===== config.mk =====
export PLATFORM = asap7
export DESIGN_NAME = alu_arbiter_flat
export DESIGN_NICKNAME = d
export VERILOG_FILES = /design/src/rtl/alu_arbiter_if.sv /design/src/rtl/alu_arbiter.sv /design/src/flat_wrapper.sv
export SDC_FILE = /design/constraint.sdc
export NUM_CORES = 1
export LEC_CHECK = 0
export BUFFER_PORTS_ARGS = -buffer_cell BUFx2_ASAP7_75t_R
export CORE_MARGIN = 0.75
export CORE_UTILIZATION = 42
export CORNER = WC
export DETAILED_ROUTE_END_ITERATION = 8
export PLACE_DENSITY = 0.73
export SETUP_SLACK_MARGIN = 20.0
export SYNTH_ARGS = -nofsm -noshare
export SYNTH_HDL_FRONTEND = slang
export SYNTH_SLANG_ARGS = --single-unit

===== constraint.sdc =====
# times in ps, capacitances in fF
create_clock -name clk -period 520 [get_ports clk]
set_input_delay 104 -clock clk [delete_from_list [all_inputs] [get_ports clk]]
set_output_delay 104 -clock clk [all_outputs]
set_load 3 [all_outputs]

===== src/rtl/alu_arbiter_if.sv =====
// Request/response bundle between two requesters and alu_arbiter.
// master: requester side, slave: arbiter side.
interface alu_arbiter_if #(
  parameter int WIDTH = 32
);
  logic             req0_valid;
  logic             req0_ready;
  logic [WIDTH-1:0] req0_lhs;
  logic [WIDTH-1:0] req0_rhs;
  logic [3:0]       req0_funct;
  logic             req1_valid;
  logic             req1_ready;
  logic [WIDTH-1:0] req1_lhs;
  logic [WIDTH-1:0] req1_rhs;
  logic [3:0]       req1_funct;
  logic             rsp0_valid;
  logic             rsp0_ready;
  logic [WIDTH-1:0] rsp0_y;
  logic             rsp0_zero;
  logic             rsp1_valid;
  logic             rsp1_ready;
  logic [WIDTH-1:0] rsp1_y;
  logic             rsp1_zero;

  modport master (
    output req0_valid, req0_lhs, req0_rhs, req0_funct,
    output req1_valid, req1_lhs, req1_rhs, req1_funct,
    output rsp0_ready, rsp1_ready,
    input  req0_ready, req1_ready,
    input  rsp0_valid, rsp0_y, rsp0_zero,
    input  rsp1_valid, rsp1_y, rsp1_zero
  );

  modport slave (
    input  req0_valid, req0_lhs, req0_rhs, req0_funct,
    input  req1_valid, req1_lhs, req1_rhs, req1_funct,
    input  rsp0_ready, rsp1_ready,
    output req0_ready, req1_ready,
    output rsp0_valid, rsp0_y, rsp0_zero,
    output rsp1_valid, rsp1_y, rsp1_zero
  );
endinterface


===== src/rtl/alu_arbiter.sv =====
// Round-robin sharing of one combinational ALU between two requesters.
// Ports: clk, rst_n (sync, low), bus (slave), alu_* side, busy, grant.
module alu_arbiter #(
  parameter int WIDTH = 32
) (
  input  logic             clk,
  input  logic             rst_n,
  alu_arbiter_if.slave     bus,
  output logic [WIDTH-1:0] alu_lhs,
  output logic [WIDTH-1:0] alu_rhs,
  output logic [3:0]       alu_funct,
  input  logic [WIDTH-1:0] alu_y,
  input  logic             alu_zero,
  output logic             busy,
  output logic             grant
);

  typedef enum logic [1:0] {
    IDLE,
    EXEC,
    RESP
  } state_t;

  state_t           state;
  logic [WIDTH-1:0] lhs_q;
  logic [WIDTH-1:0] rhs_q;
  logic [3:0]       funct_q;
  logic [WIDTH-1:0] y_q;
  logic             zero_q;

  logic any_req;
  logic win;
  logic accept;
  logic rsp_take;

  // Contention goes to the port that did not win last time.
  assign any_req = bus.req0_valid | bus.req1_valid;
  assign win     = (bus.req0_valid & bus.req1_valid)
                 ? ~grant : bus.req1_valid;
  assign accept  = rst_n & (state == IDLE) & any_req;

  assign bus.req0_ready = accept & ~win;
  assign bus.req1_ready = accept & win;

  assign rsp_take = grant ? bus.rsp1_ready : bus.rsp0_ready;

  always_ff @(posedge clk) begin
    if (!rst_n) begin
      state   <= IDLE;
      grant   <= 1'b1;
      lhs_q   <= '0;
      rhs_q   <= '0;
      funct_q <= '0;
      y_q     <= '0;
      zero_q  <= 1'b0;
    end else begin
      unique case (state)
        IDLE: begin
          if (any_req) begin
            grant   <= win;
            lhs_q   <= win ? bus.req1_lhs : bus.req0_lhs;
            rhs_q   <= win ? bus.req1_rhs : bus.req0_rhs;
            funct_q <= win ? bus.req1_funct : bus.req0_funct;
            state   <= EXEC;
          end
        end
        EXEC: begin
          y_q    <= alu_y;
          zero_q <= alu_zero;
          state  <= RESP;
        end
        RESP: begin
          if (rsp_take) state <= IDLE;
        end
        default: state <= IDLE;
      endcase
    end
  end

  assign alu_lhs   = lhs_q;
  assign alu_rhs   = rhs_q;
  assign alu_funct = funct_q;

  assign busy = (state != IDLE);

  assign bus.rsp0_valid = (state == RESP) & ~grant;
  assign bus.rsp1_valid = (state == RESP) & grant;
  assign bus.rsp0_y     = y_q;
  assign bus.rsp1_y     = y_q;
  assign bus.rsp0_zero  = zero_q;
  assign bus.rsp1_zero  = zero_q;

endmodule


===== src/flat_wrapper.sv =====
// flat-port wrapper written by rule: the top's interface ports become plain ports
module alu_arbiter_flat 
#(
  parameter int WIDTH = 32
)
  (clk, rst_n, alu_lhs, alu_rhs, alu_funct, alu_y, alu_zero, busy, grant, bus_req0_valid, bus_req0_lhs, bus_req0_rhs, bus_req0_funct, bus_req1_valid, bus_req1_lhs, bus_req1_rhs, bus_req1_funct, bus_rsp0_ready, bus_rsp1_ready, bus_req0_ready, bus_req1_ready, bus_rsp0_valid, bus_rsp0_y, bus_rsp0_zero, bus_rsp1_valid, bus_rsp1_y, bus_rsp1_zero);
  alu_arbiter_if #(.WIDTH(WIDTH)) bus_i ();
  input  logic clk;
  input  logic rst_n;
  output logic [WIDTH-1:0] alu_lhs;
  output logic [WIDTH-1:0] alu_rhs;
  output logic [3:0] alu_funct;
  input  logic [WIDTH-1:0] alu_y;
  input  logic alu_zero;
  output logic busy;
  output logic grant;
  input wire logic [$bits(bus_i.req0_valid)-1:0] bus_req0_valid;
  input wire logic [$bits(bus_i.req0_lhs)-1:0] bus_req0_lhs;
  input wire logic [$bits(bus_i.req0_rhs)-1:0] bus_req0_rhs;
  input wire logic [$bits(bus_i.req0_funct)-1:0] bus_req0_funct;
  input wire logic [$bits(bus_i.req1_valid)-1:0] bus_req1_valid;
  input wire logic [$bits(bus_i.req1_lhs)-1:0] bus_req1_lhs;
  input wire logic [$bits(bus_i.req1_rhs)-1:0] bus_req1_rhs;
  input wire logic [$bits(bus_i.req1_funct)-1:0] bus_req1_funct;
  input wire logic [$bits(bus_i.rsp0_ready)-1:0] bus_rsp0_ready;
  input wire logic [$bits(bus_i.rsp1_ready)-1:0] bus_rsp1_ready;
  output wire logic [$bits(bus_i.req0_ready)-1:0] bus_req0_ready;
  output wire logic [$bits(bus_i.req1_ready)-1:0] bus_req1_ready;
  output wire logic [$bits(bus_i.rsp0_valid)-1:0] bus_rsp0_valid;
  output wire logic [$bits(bus_i.rsp0_y)-1:0] bus_rsp0_y;
  output wire logic [$bits(bus_i.rsp0_zero)-1:0] bus_rsp0_zero;
  output wire logic [$bits(bus_i.rsp1_valid)-1:0] bus_rsp1_valid;
  output wire logic [$bits(bus_i.rsp1_y)-1:0] bus_rsp1_y;
  output wire logic [$bits(bus_i.rsp1_zero)-1:0] bus_rsp1_zero;
  assign bus_i.req0_valid = bus_req0_valid;
  assign bus_i.req0_lhs = bus_req0_lhs;
  assign bus_i.req0_rhs = bus_req0_rhs;
  assign bus_i.req0_funct = bus_req0_funct;
  assign bus_i.req1_valid = bus_req1_valid;
  assign bus_i.req1_lhs = bus_req1_lhs;
  assign bus_i.req1_rhs = bus_req1_rhs;
  assign bus_i.req1_funct = bus_req1_funct;
  assign bus_i.rsp0_ready = bus_rsp0_ready;
  assign bus_i.rsp1_ready = bus_rsp1_ready;
  assign bus_req0_ready = bus_i.req0_ready;
  assign bus_req1_ready = bus_i.req1_ready;
  assign bus_rsp0_valid = bus_i.rsp0_valid;
  assign bus_rsp0_y = bus_i.rsp0_y;
  assign bus_rsp0_zero = bus_i.rsp0_zero;
  assign bus_rsp1_valid = bus_i.rsp1_valid;
  assign bus_rsp1_y = bus_i.rsp1_y;
  assign bus_rsp1_zero = bus_i.rsp1_zero;
  alu_arbiter #(.WIDTH(WIDTH)) u_core (.clk(clk), .rst_n(rst_n), .bus(bus_i), .alu_lhs(alu_lhs), .alu_rhs(alu_rhs), .alu_funct(alu_funct), .alu_y(alu_y), .alu_zero(alu_zero), .busy(busy), .grant(grant));
endmodule

==> reports/qor.csv, run 1 <==
metric,value,unit
routed_wl,2010,µm
setup_viol,0,
layout_common_cells,"BUFx2, INVx1, DFFHQNx1",
grt_max_degree,70,
relSlewSlack,0.307,
htree_levels,3,
cp.arrival,384,ps
yosys_warnings,1,
wl_per_cell,2.11,µm
hold_path_depth,2,
tritoncts,done,
root_buffer,BUFx4,
worst_pin_slew,222,ps
outcome,completed,
syn_nets,866,
hp-class,input pin to flop,
drt-m2-wl,709,µm
clock_path_buffers,2,
ir_drop,1.47,mV
drt_iter0_drc,264,
rsz0062_at_grt,yes,
hold_path_end,u_core.bus.rsp0_y[2],
finalWeightedCongestion,0.569,
path_class,flop to output pin,
worst_r2r_startpoint,u_core.grant,
track_usage,0.0983,
fin_nets,1019,
cpLargestDelayFamily,simple AND/OR/NAND/NOR gates,
path_clk_slew,49,ps
pre_cts_ws,88.0,ps
drc,0,
io_buffers,314,
dp_cells,929,
fp-row-count,51,
hold_slack,48.3,ps
globalRouteOverflowTotal,0,
p_per_area,5500,nW/µm²
grt_pass1_wl,3050,µm
fillers,1001,
drive_gt1_frac,0.623,
area_growth,17.8,%
fin_crit_sh,0.938,
hold_viol,0,
die_y,15.5,µm
synth_area_per_cell,0.119,µm²
start_util,0.428,
worst-path-buf-inv,1,
worst-r2r-setup-slack,109,ps
layout_setup_ws,32.2,ps
via_count,6559,
path_cells,AND2x4 -> OA21x2 -> AND2x2 -> AND3x1 -> BUFx2,
critPathCaptureType,output pin,
crit_slowest_cell,DFFHQNx1,
drtPass1Iterations,4,
ios,315,
fin_skew,5.79,ps
synth-seq-area-share,0.368,
grt_pass1_vias,6106,
fp.dieArea,241,µm²
finalSetupTns,0,ps
hpwl,1470,µm
min_period,488,ps
multi_input_area,32.3,µm²
synth-seq-cells,104,
clk_latency,95,ps
slew_viol_final,0,
drtAntennaViolNets,0,
synth_cell_types,18,
fmax,2050,MHz
cts_buffers,9,
maxCapViolCount,0,
synthesis.area,82.5,µm²
final_cells,951,
worstRegToRegCells,6,
core,193,µm²
final_common_cell,BUFx2,
required,416,ps
seq_area,30.3,µm²
r2r_end,u_core.alu_rhs[8],
syn_inst,691,
cp_max_fo,4,
dr_wl_m4,328,µm
critical-path-max-stage-delay,95,ps
ctsResizeCount,0,
die_w,15.5,µm
clock_sinks,104,
wl_m3,806,µm
critPathLaunchType,flop,
insertedDiodeCount,0,
hold_path_startpoint,alu_y[2],
p_leak,1180,nW
viasPerCell,6.90,
==> layer usage <==
layer	GRT usage	up-vias
M1	-	2533
M2	0.202	3273
M3	0.165	566
M4	0.0709	183
M5	0.0528	4
M6	0	0
M7	0	-
==> through the flow <==
step,total power [W],cell area (µm²),utilization
floorplan,0.000390,82.5,-
global placement,0.000413,94.4,0.490
detailed placement,0.000414,94.4,0.490
CTS,0.000538,96.9,0.503
global route,0.000553,97.2,0.505
finish,0.000535,97.2,0.505
==> flip-flops by register name (all words and copies together), names as in the netlist <==
register and cells:
u_core.alu_funct 4, u_core.alu_lhs 32, u_core.bus.rsp0_y 32, u_core.bus.rsp0_zero 1, u_core.grant 1, u_core.state 2, u_core.alu_rhs 32
==> cells in the mapped netlist, drive strengths merged <==
library cell	n	area, µm²
AND2	72	6.36
AND3	4	0.350
AND4	1	0.102
AO21	34	2.97
AO221	68	9.91
BUF	192	15.1
DFFHQN	104	30.3
INV	107	4.71
NAND2	4	0.408
OA21	2	0.204
OA211	101	11.8
OAI21	2	0.233
==> report_power, final <==
group          internal (W)  total, W  switching, W
registers          0.000218  0.000225    0.00000611
logic             0.0000884  0.000182     0.0000925
clock network     0.0000664  0.000129     0.0000621
total              0.000373  0.000535      0.000161
==> final cells by class <==
cell class | count | share of cell area
clock inverters | 2 | 0.00150
multi-input cells | 288 | 0.333
repair buffers | 334 | 0.252
well taps | 102 | 0.0306
inverters | 107 | 0.0484
clock buffers | 14 | 0.0225
flip-flops and latches | 104 | 0.312
==> how the worst max path moves through the flow <==
stage / slack (ps) / startpoint / cells after the start / end
final: 32 / u_core.state[0] / 5 / bus_req1_ready
after floorplan: 78 / bus_req1_valid / 6 / bus_req0_ready
after detailed placement: 88 / bus_req1_valid / 4 / bus_req1_ready
after CTS: 10 / u_core.state[0] / 5 / bus_req1_ready
after global routing: 14 / u_core.state[0] / 5 / bus_req1_ready
after global placement: 88 / bus_req1_valid / 4 / bus_req1_ready
==> logic make-up after synthesis <==
| group | after synthesis | share of synthesized area |
|---|---|---|
| compound gates | 207 | 0.304 |
| flops | 104 | 0.368 |
| simple gates | 81 | 0.0875 |
| buf+inv | 299 | 0.241 |
==> what timing repair did <==
action | in CTS | in global routing
hold buffers | 0 | 0
setup buffers | 2 | 4
endpoints found under the setup margin | 2 | 2
cloned | 0 | 0
pin swaps | 0 | 1
(Power assumes the default switching activity.)
==> run 2: changes to the inputs <==
--- a/config.mk
+++ b/config.mk
@@ -6,7 +6,6 @@
 export NUM_CORES = 1
 export LEC_CHECK = 0
 export BUFFER_PORTS_ARGS = -buffer_cell BUFx2_ASAP7_75t_R
-export CORE_MARGIN = 0.75
 export CORE_UTILIZATION = 42
 export CORNER = WC
 export DETAILED_ROUTE_END_ITERATION = 8
==> reports/qor.csv, run 2 (synthesis gave the netlist of run 1 again) <==
metric,value,unit,change
outcome,completed,,
min_period,480,ps,-8.05 ps
seq_power_share,0.424,,+0.004
tritoncts,done,,
fmax,2080,MHz,+1.7%
setup_viol,0,,unchanged
clkPwrFrac,0.233,,-0.007
grt_pass1_vias,6075,,-0.51%
ios,315,,unchanged
path_cells,AND2x4 -> OA21x2 -> AND2x2 -> AND3x1 -> BUFx3,,
fp-row-count,51,,unchanged
p_per_area,5470,nW/µm²,-0.71%
required,416,ps,about the same
drt_iter0_drc,267,,+1.1%
relSlewSlack,0.343,,+0.0361
cp_max_fo,4,,unchanged
worstRegToRegCells,5,,-1
hold_path_depth,2,,unchanged
viasPerCell,6.79,,-1.5%
die_y,16.0,µm,+3.2%
fillers,1012,,+1.1%
layout_common_cells,"BUFx2, INVx1, DFFHQNx1",,
hp-class,input pin to flop,,
hold_viol,0,,unchanged
htree_levels,3,,unchanged
rsz0062_at_grt,no,,
r2r_end,u_core.alu_funct[0],,
worst_r2r_startpoint,u_core.grant,,
hpwl,1530,µm,+3.9%
worst_pin_slew,210,ps,-11.6 ps
io_buffers,314,,unchanged
path_clk_slew,48,ps,-2 ps
fin_crit_sh,0.923,,-0.0155
slew_viol_final,0,,unchanged
globalRouteOverflowTotal,0,,unchanged
fp.dieArea,256,µm²,+6.5%
hold_slack,48.0,ps,-0.374 ps
critical-path-max-stage-delay,98,ps,+3 ps
track_usage,0.0936,,-0.00469
pre_cts_ws,83.2,ps,-4.76 ps
hold_path_end,u_core.bus.rsp0_y[2],,
critPathCaptureType,output pin,,
power.share.switching,0.303,,+0.00220
seq_area,30.3,µm²,unchanged
path_class,flop to output pin,,
clock_path_buffers,2,,unchanged
final_common_cell,BUFx2,,
fin_nets,1016,,-0.29%
grt_max_degree,61,,-13%
finalWeightedCongestion,0.547,,-3.9%
wl_per_cell,2.14,µm,+1.3%
critPathLaunchType,flop,,
clk_latency,97,ps,about the same
hold_path_startpoint,alu_y[2],,
insertedDiodeCount,0,,unchanged
ir_drop,1.64,mV,+11%
cp.arrival,376,ps,-8 ps
maxCapViolCount,0,,unchanged
drtAntennaViolNets,0,,unchanged
crit_slowest_cell,DFFHQNx2,,
die_w,16.0,µm,+3.2%
root_buffer,BUFx4,,
core,193,µm²,unchanged
post-route-util,0.504,,-0.00106
via_count,6441,,-1.8%
combPwrFrac,0.343,,+0.003
worst-r2r-setup-slack,115,ps,+7 ps
drc,0,,unchanged
area_growth,17.6,%,
internal_power,0.000369,W,-1.2%
drtPass1Iterations,4,,unchanged
drive_gt1_frac,0.621,,-0.00252
switchingPower,0.000160,W,-0.19%
grt_pass1_wl,3100,µm,+1.6%
start_util,0.428,,unchanged
finalSetupTns,0,ps,unchanged
routed_wl,2030,µm,+1.0%
multi_input_area,32.4,µm²,+0.27%
cts_buffers,9,,unchanged
p_leak,1180,nW,-0.27%
fin_skew,7.09,ps,+1.30 ps
layout_setup_ws,40.2,ps,+8.05 ps
clock_sinks,104,,unchanged
==> run 2: cell count changes in the layout (fill, tap and decap cells not counted), sizes merged <==
cell	delta
NAND2	+1
BUF	-4
==> run 2: metrics by stage <==
stage,power [W],instance area (µm²),cells
3_5_place_dp,0.000415,94.5,929
6_report,0.000530,97.0,948
3_3_place_gp,0.000414,94.5,929
4_1_cts,0.000533,96.9,947
5_1_grt,0.000547,97.0,948
2_1_floorplan,0.000390,82.5,691
==> run 2: worst max path at each step <==
| stage | startpoint | end | slack [ps] | cells past startpoint |
|---|---|---|---|---|
| 6_report | u_core.state[1] | bus_req1_ready | 40 | 5 |
| 5_1_grt | u_core.grant | bus_req1_ready | 21 | 4 |
| 2_1_floorplan | bus_req1_valid | bus_req0_ready | 78 | 6 |
| 3_3_place_gp | bus_req1_valid | bus_req1_ready | 83 | 4 |
| 4_1_cts | u_core.state[1] | bus_req1_ready | 21 | 5 |
| 3_5_place_dp | bus_req1_valid | bus_req1_ready | 83 | 4 |
==> run 2: power by group through the flow <==
stage | clock (W) | sequential, W | combinational, W
floorplan | 0 | 0.000232 | 0.000157
global placement | 0 | 0.000233 | 0.000181
detailed placement | 0 | 0.000233 | 0.000182
CTS | 0.000125 | 0.000225 | 0.000183
global route | 0.000131 | 0.000226 | 0.000191
finish | 0.000124 | 0.000225 | 0.000182
==> run 2: final cells by class <==
type | instances | share of cell area
clock buffers | 14 | 0.0212
clock inverters | 2 | 0.00180
inverters | 107 | 0.0485
multi-input cells | 289 | 0.334
flip-flops and latches | 104 | 0.313
well taps | 102 | 0.0307
repair buffers | 330 | 0.251
==> run 2: per-layer routing <==
layer	track usage	wire, µm
M5	0.0461	145
M7	0	0
M3	0.159	833
M6	0	0
M2	0.197	741
M4	0.0631	308
==> run 2: what timing repair did <==
action / CTS / global route
setup endpoints to repair: 1 / 1
cloned: 1 / 0
setup buffers: 1 / 1
hold buffers: 0 / 0
gates resized for setup: 0 / 1
endpoints found under the hold margin: 0 / 0
pin swaps: 1 / 0
==> run 2: worst max-delay path: cells and delay by family (launching register included) <==
kind                   cells  cell delay (ps)
AO/OA/AOI/OAI              1               38
AND/OR/NAND/NOR            3              107
flip-flops                 1               98
buffers and inverters      1               34
==> run 3: changes to the inputs <==
--- a/config.mk
+++ b/config.mk
@@ -6,10 +6,12 @@
 export NUM_CORES = 1
 export LEC_CHECK = 0
 export BUFFER_PORTS_ARGS = -buffer_cell BUFx2_ASAP7_75t_R
+export CORE_ASPECT_RATIO = 1.75
 export CORE_UTILIZATION = 42
 export CORNER = WC
 export DETAILED_ROUTE_END_ITERATION = 8
 export PLACE_DENSITY = 0.73
+export RECOVER_POWER = 100
 export SETUP_SLACK_MARGIN = 20.0
 export SYNTH_ARGS = -nofsm -noshare
 export SYNTH_HDL_FRONTEND = slang
==> reports/qor.csv, run 3 (synthesis gave the netlist of run 1 again) <==
metric,value,unit,change
slew_viol_final,0,,unchanged
critical-path-max-stage-delay,97,ps,about the same
track_usage,0.0965,,+0.00290
layout_common_cells,"BUFx2, INVx1, DFFHQNx1",,
wl_m3,948,µm,+14%
hpwl,1560,µm,+2.2%
drc,0,,unchanged
start_util,0.427,,-0.00165
fin_skew,6.83,ps,-0.266 ps
root_buffer,BUFx4,,
grt_pass1_vias,6237,,+2.7%
clk_latency,96,ps,about the same
fmax,2070,MHz,-0.72%
total_power,0.000523,W,-1.4%
clock_path_buffers,2,,unchanged
tritoncts,done,,
via_count,6540,,+1.5%
outcome,completed,,
fillers,1032,,+2.0%
multi_input_area,32.4,µm²,unchanged
routed_wl,2130,µm,+5.0%
relSlewSlack,0.192,,-0.151
p_leak,1180,nW,-0.16%
drtPass1Iterations,6,,+2
path_clk_slew,45,ps,-3 ps
die_w,12.6,µm,-21%
ir_drop,2.00,mV,+22%
area_growth,18.8,%,
core,193,µm²,+0.39%
insertedDiodeCount,0,,unchanged
maxCapViolCount,0,,unchanged
grt_max_degree,103,,+69%
final_common_cell,BUFx2,,
setup_viol,0,,unchanged
fin_nets,1020,,+0.39%
drt_iter0_drc,214,,-20%
worst-path-buf-inv,1,,unchanged
drtAntennaViolNets,0,,unchanged
htree_levels,3,,unchanged
cpLargestDelayFamily,simple AND/OR/NAND/NOR gates,,
grt_pass1_wl,3210,µm,+3.6%
cts_buffers,9,,unchanged
crit_slowest_cell,DFFHQNx2,,
min_period,483,ps,+3.48 ps
path_cells,AND2x2 -> OA21x2 -> AND2x4 -> AND3x1 -> BUFx3,,
cp.arrival,379,ps,+3 ps
fp-row-count,68,,+33%
io_buffers,314,,unchanged
required,416,ps,about the same
dr_wl_m4,265,µm,-14%
hp-class,input pin to flop,,
finalWeightedCongestion,0.547,,about the same
seq_area,30.3,µm²,unchanged
rsz0062_at_grt,no,,
cp_max_fo,4,,unchanged
finalSetupTns,0,ps,unchanged
fp.dieArea,259,µm²,+0.87%
p_per_area,5340,nW/µm²,-2.4%
fin_crit_sh,0.929,,+0.00668
worst_pin_slew,259,ps,+48.4 ps
globalRouteOverflowTotal,0,,unchanged
path_class,flop to output pin,,
die_y,20.5,µm,+28%
critPathCaptureType,output pin,,
drt-m2-wl,693,µm,-6.5%
viasPerCell,6.63,,-2.4%
drive_gt1_frac,0.622,,+0.00179
cts.hold.buffers_added,0,,unchanged
clock_sinks,104,,unchanged
critPathLaunchType,flop,,
ios,315,,unchanged
hold_viol,0,,unchanged
wl_per_cell,2.16,µm,+0.98%
## run 3: per-stage QoR
step                setup WS, ps  std cells  hold WS, ps   util  area (µm²)
floorplan                   78.3        691          120      -        82.5
global route                14.0        986         26.7  0.507        98.0
global placement             105        962          114  0.493        95.4
CTS                         21.6        980         33.0  0.505        97.6
detailed placement           101        962          113  0.493        95.4
finish                      36.7        986         35.4  0.507        98.0
## run 3: final timing paths
path	startpoint	endpoint	slack, ps	cells after the start
max	u_core.state[1]	bus_req1_ready	37	5
min	rst_n	u_core.state[0]	35	2
max reg2reg	u_core.state[1]	u_core.alu_rhs[2]	67	5
min reg2reg	u_core.alu_rhs[21]	u_core.alu_rhs[21]	114	2
## run 3: routing by layer
metal  vias up  part of all wire  GRT usage
M7           -                 0          0
M6           0                 0          0
M1        2536                 -          -
M2        3240              0.33      0.185
M3         586              0.45      0.177
M5           2              0.10     0.0700
M4         176              0.12     0.0470
## run 3: final cells by class
| cell class | count | share of cell area |
|---|---|---|
| Sequential cell | 104 | 0.310 |
| Inverter | 107 | 0.0481 |
| Clock buffer | 16 | 0.0204 |
| Timing Repair Buffer | 334 | 0.251 |
| Multi-Input combinational cell | 289 | 0.331 |
| Tap cell | 136 | 0.0405 |
## run 3: repair_timing
item,in CTS,in global routing
setup endpoints to repair,1,1
resized for setup,0,2
gates cloned,1,0
pin swaps,1,1
setup buffers,1,6
## run 3: power by group
part / switching, W / internal, W / total [W]
registers: 0.00000601 / 0.000218 / 0.000225
logic: 0.0000935 / 0.0000889 / 0.000183
clock network: 0.0000597 / 0.0000553 / 0.000115
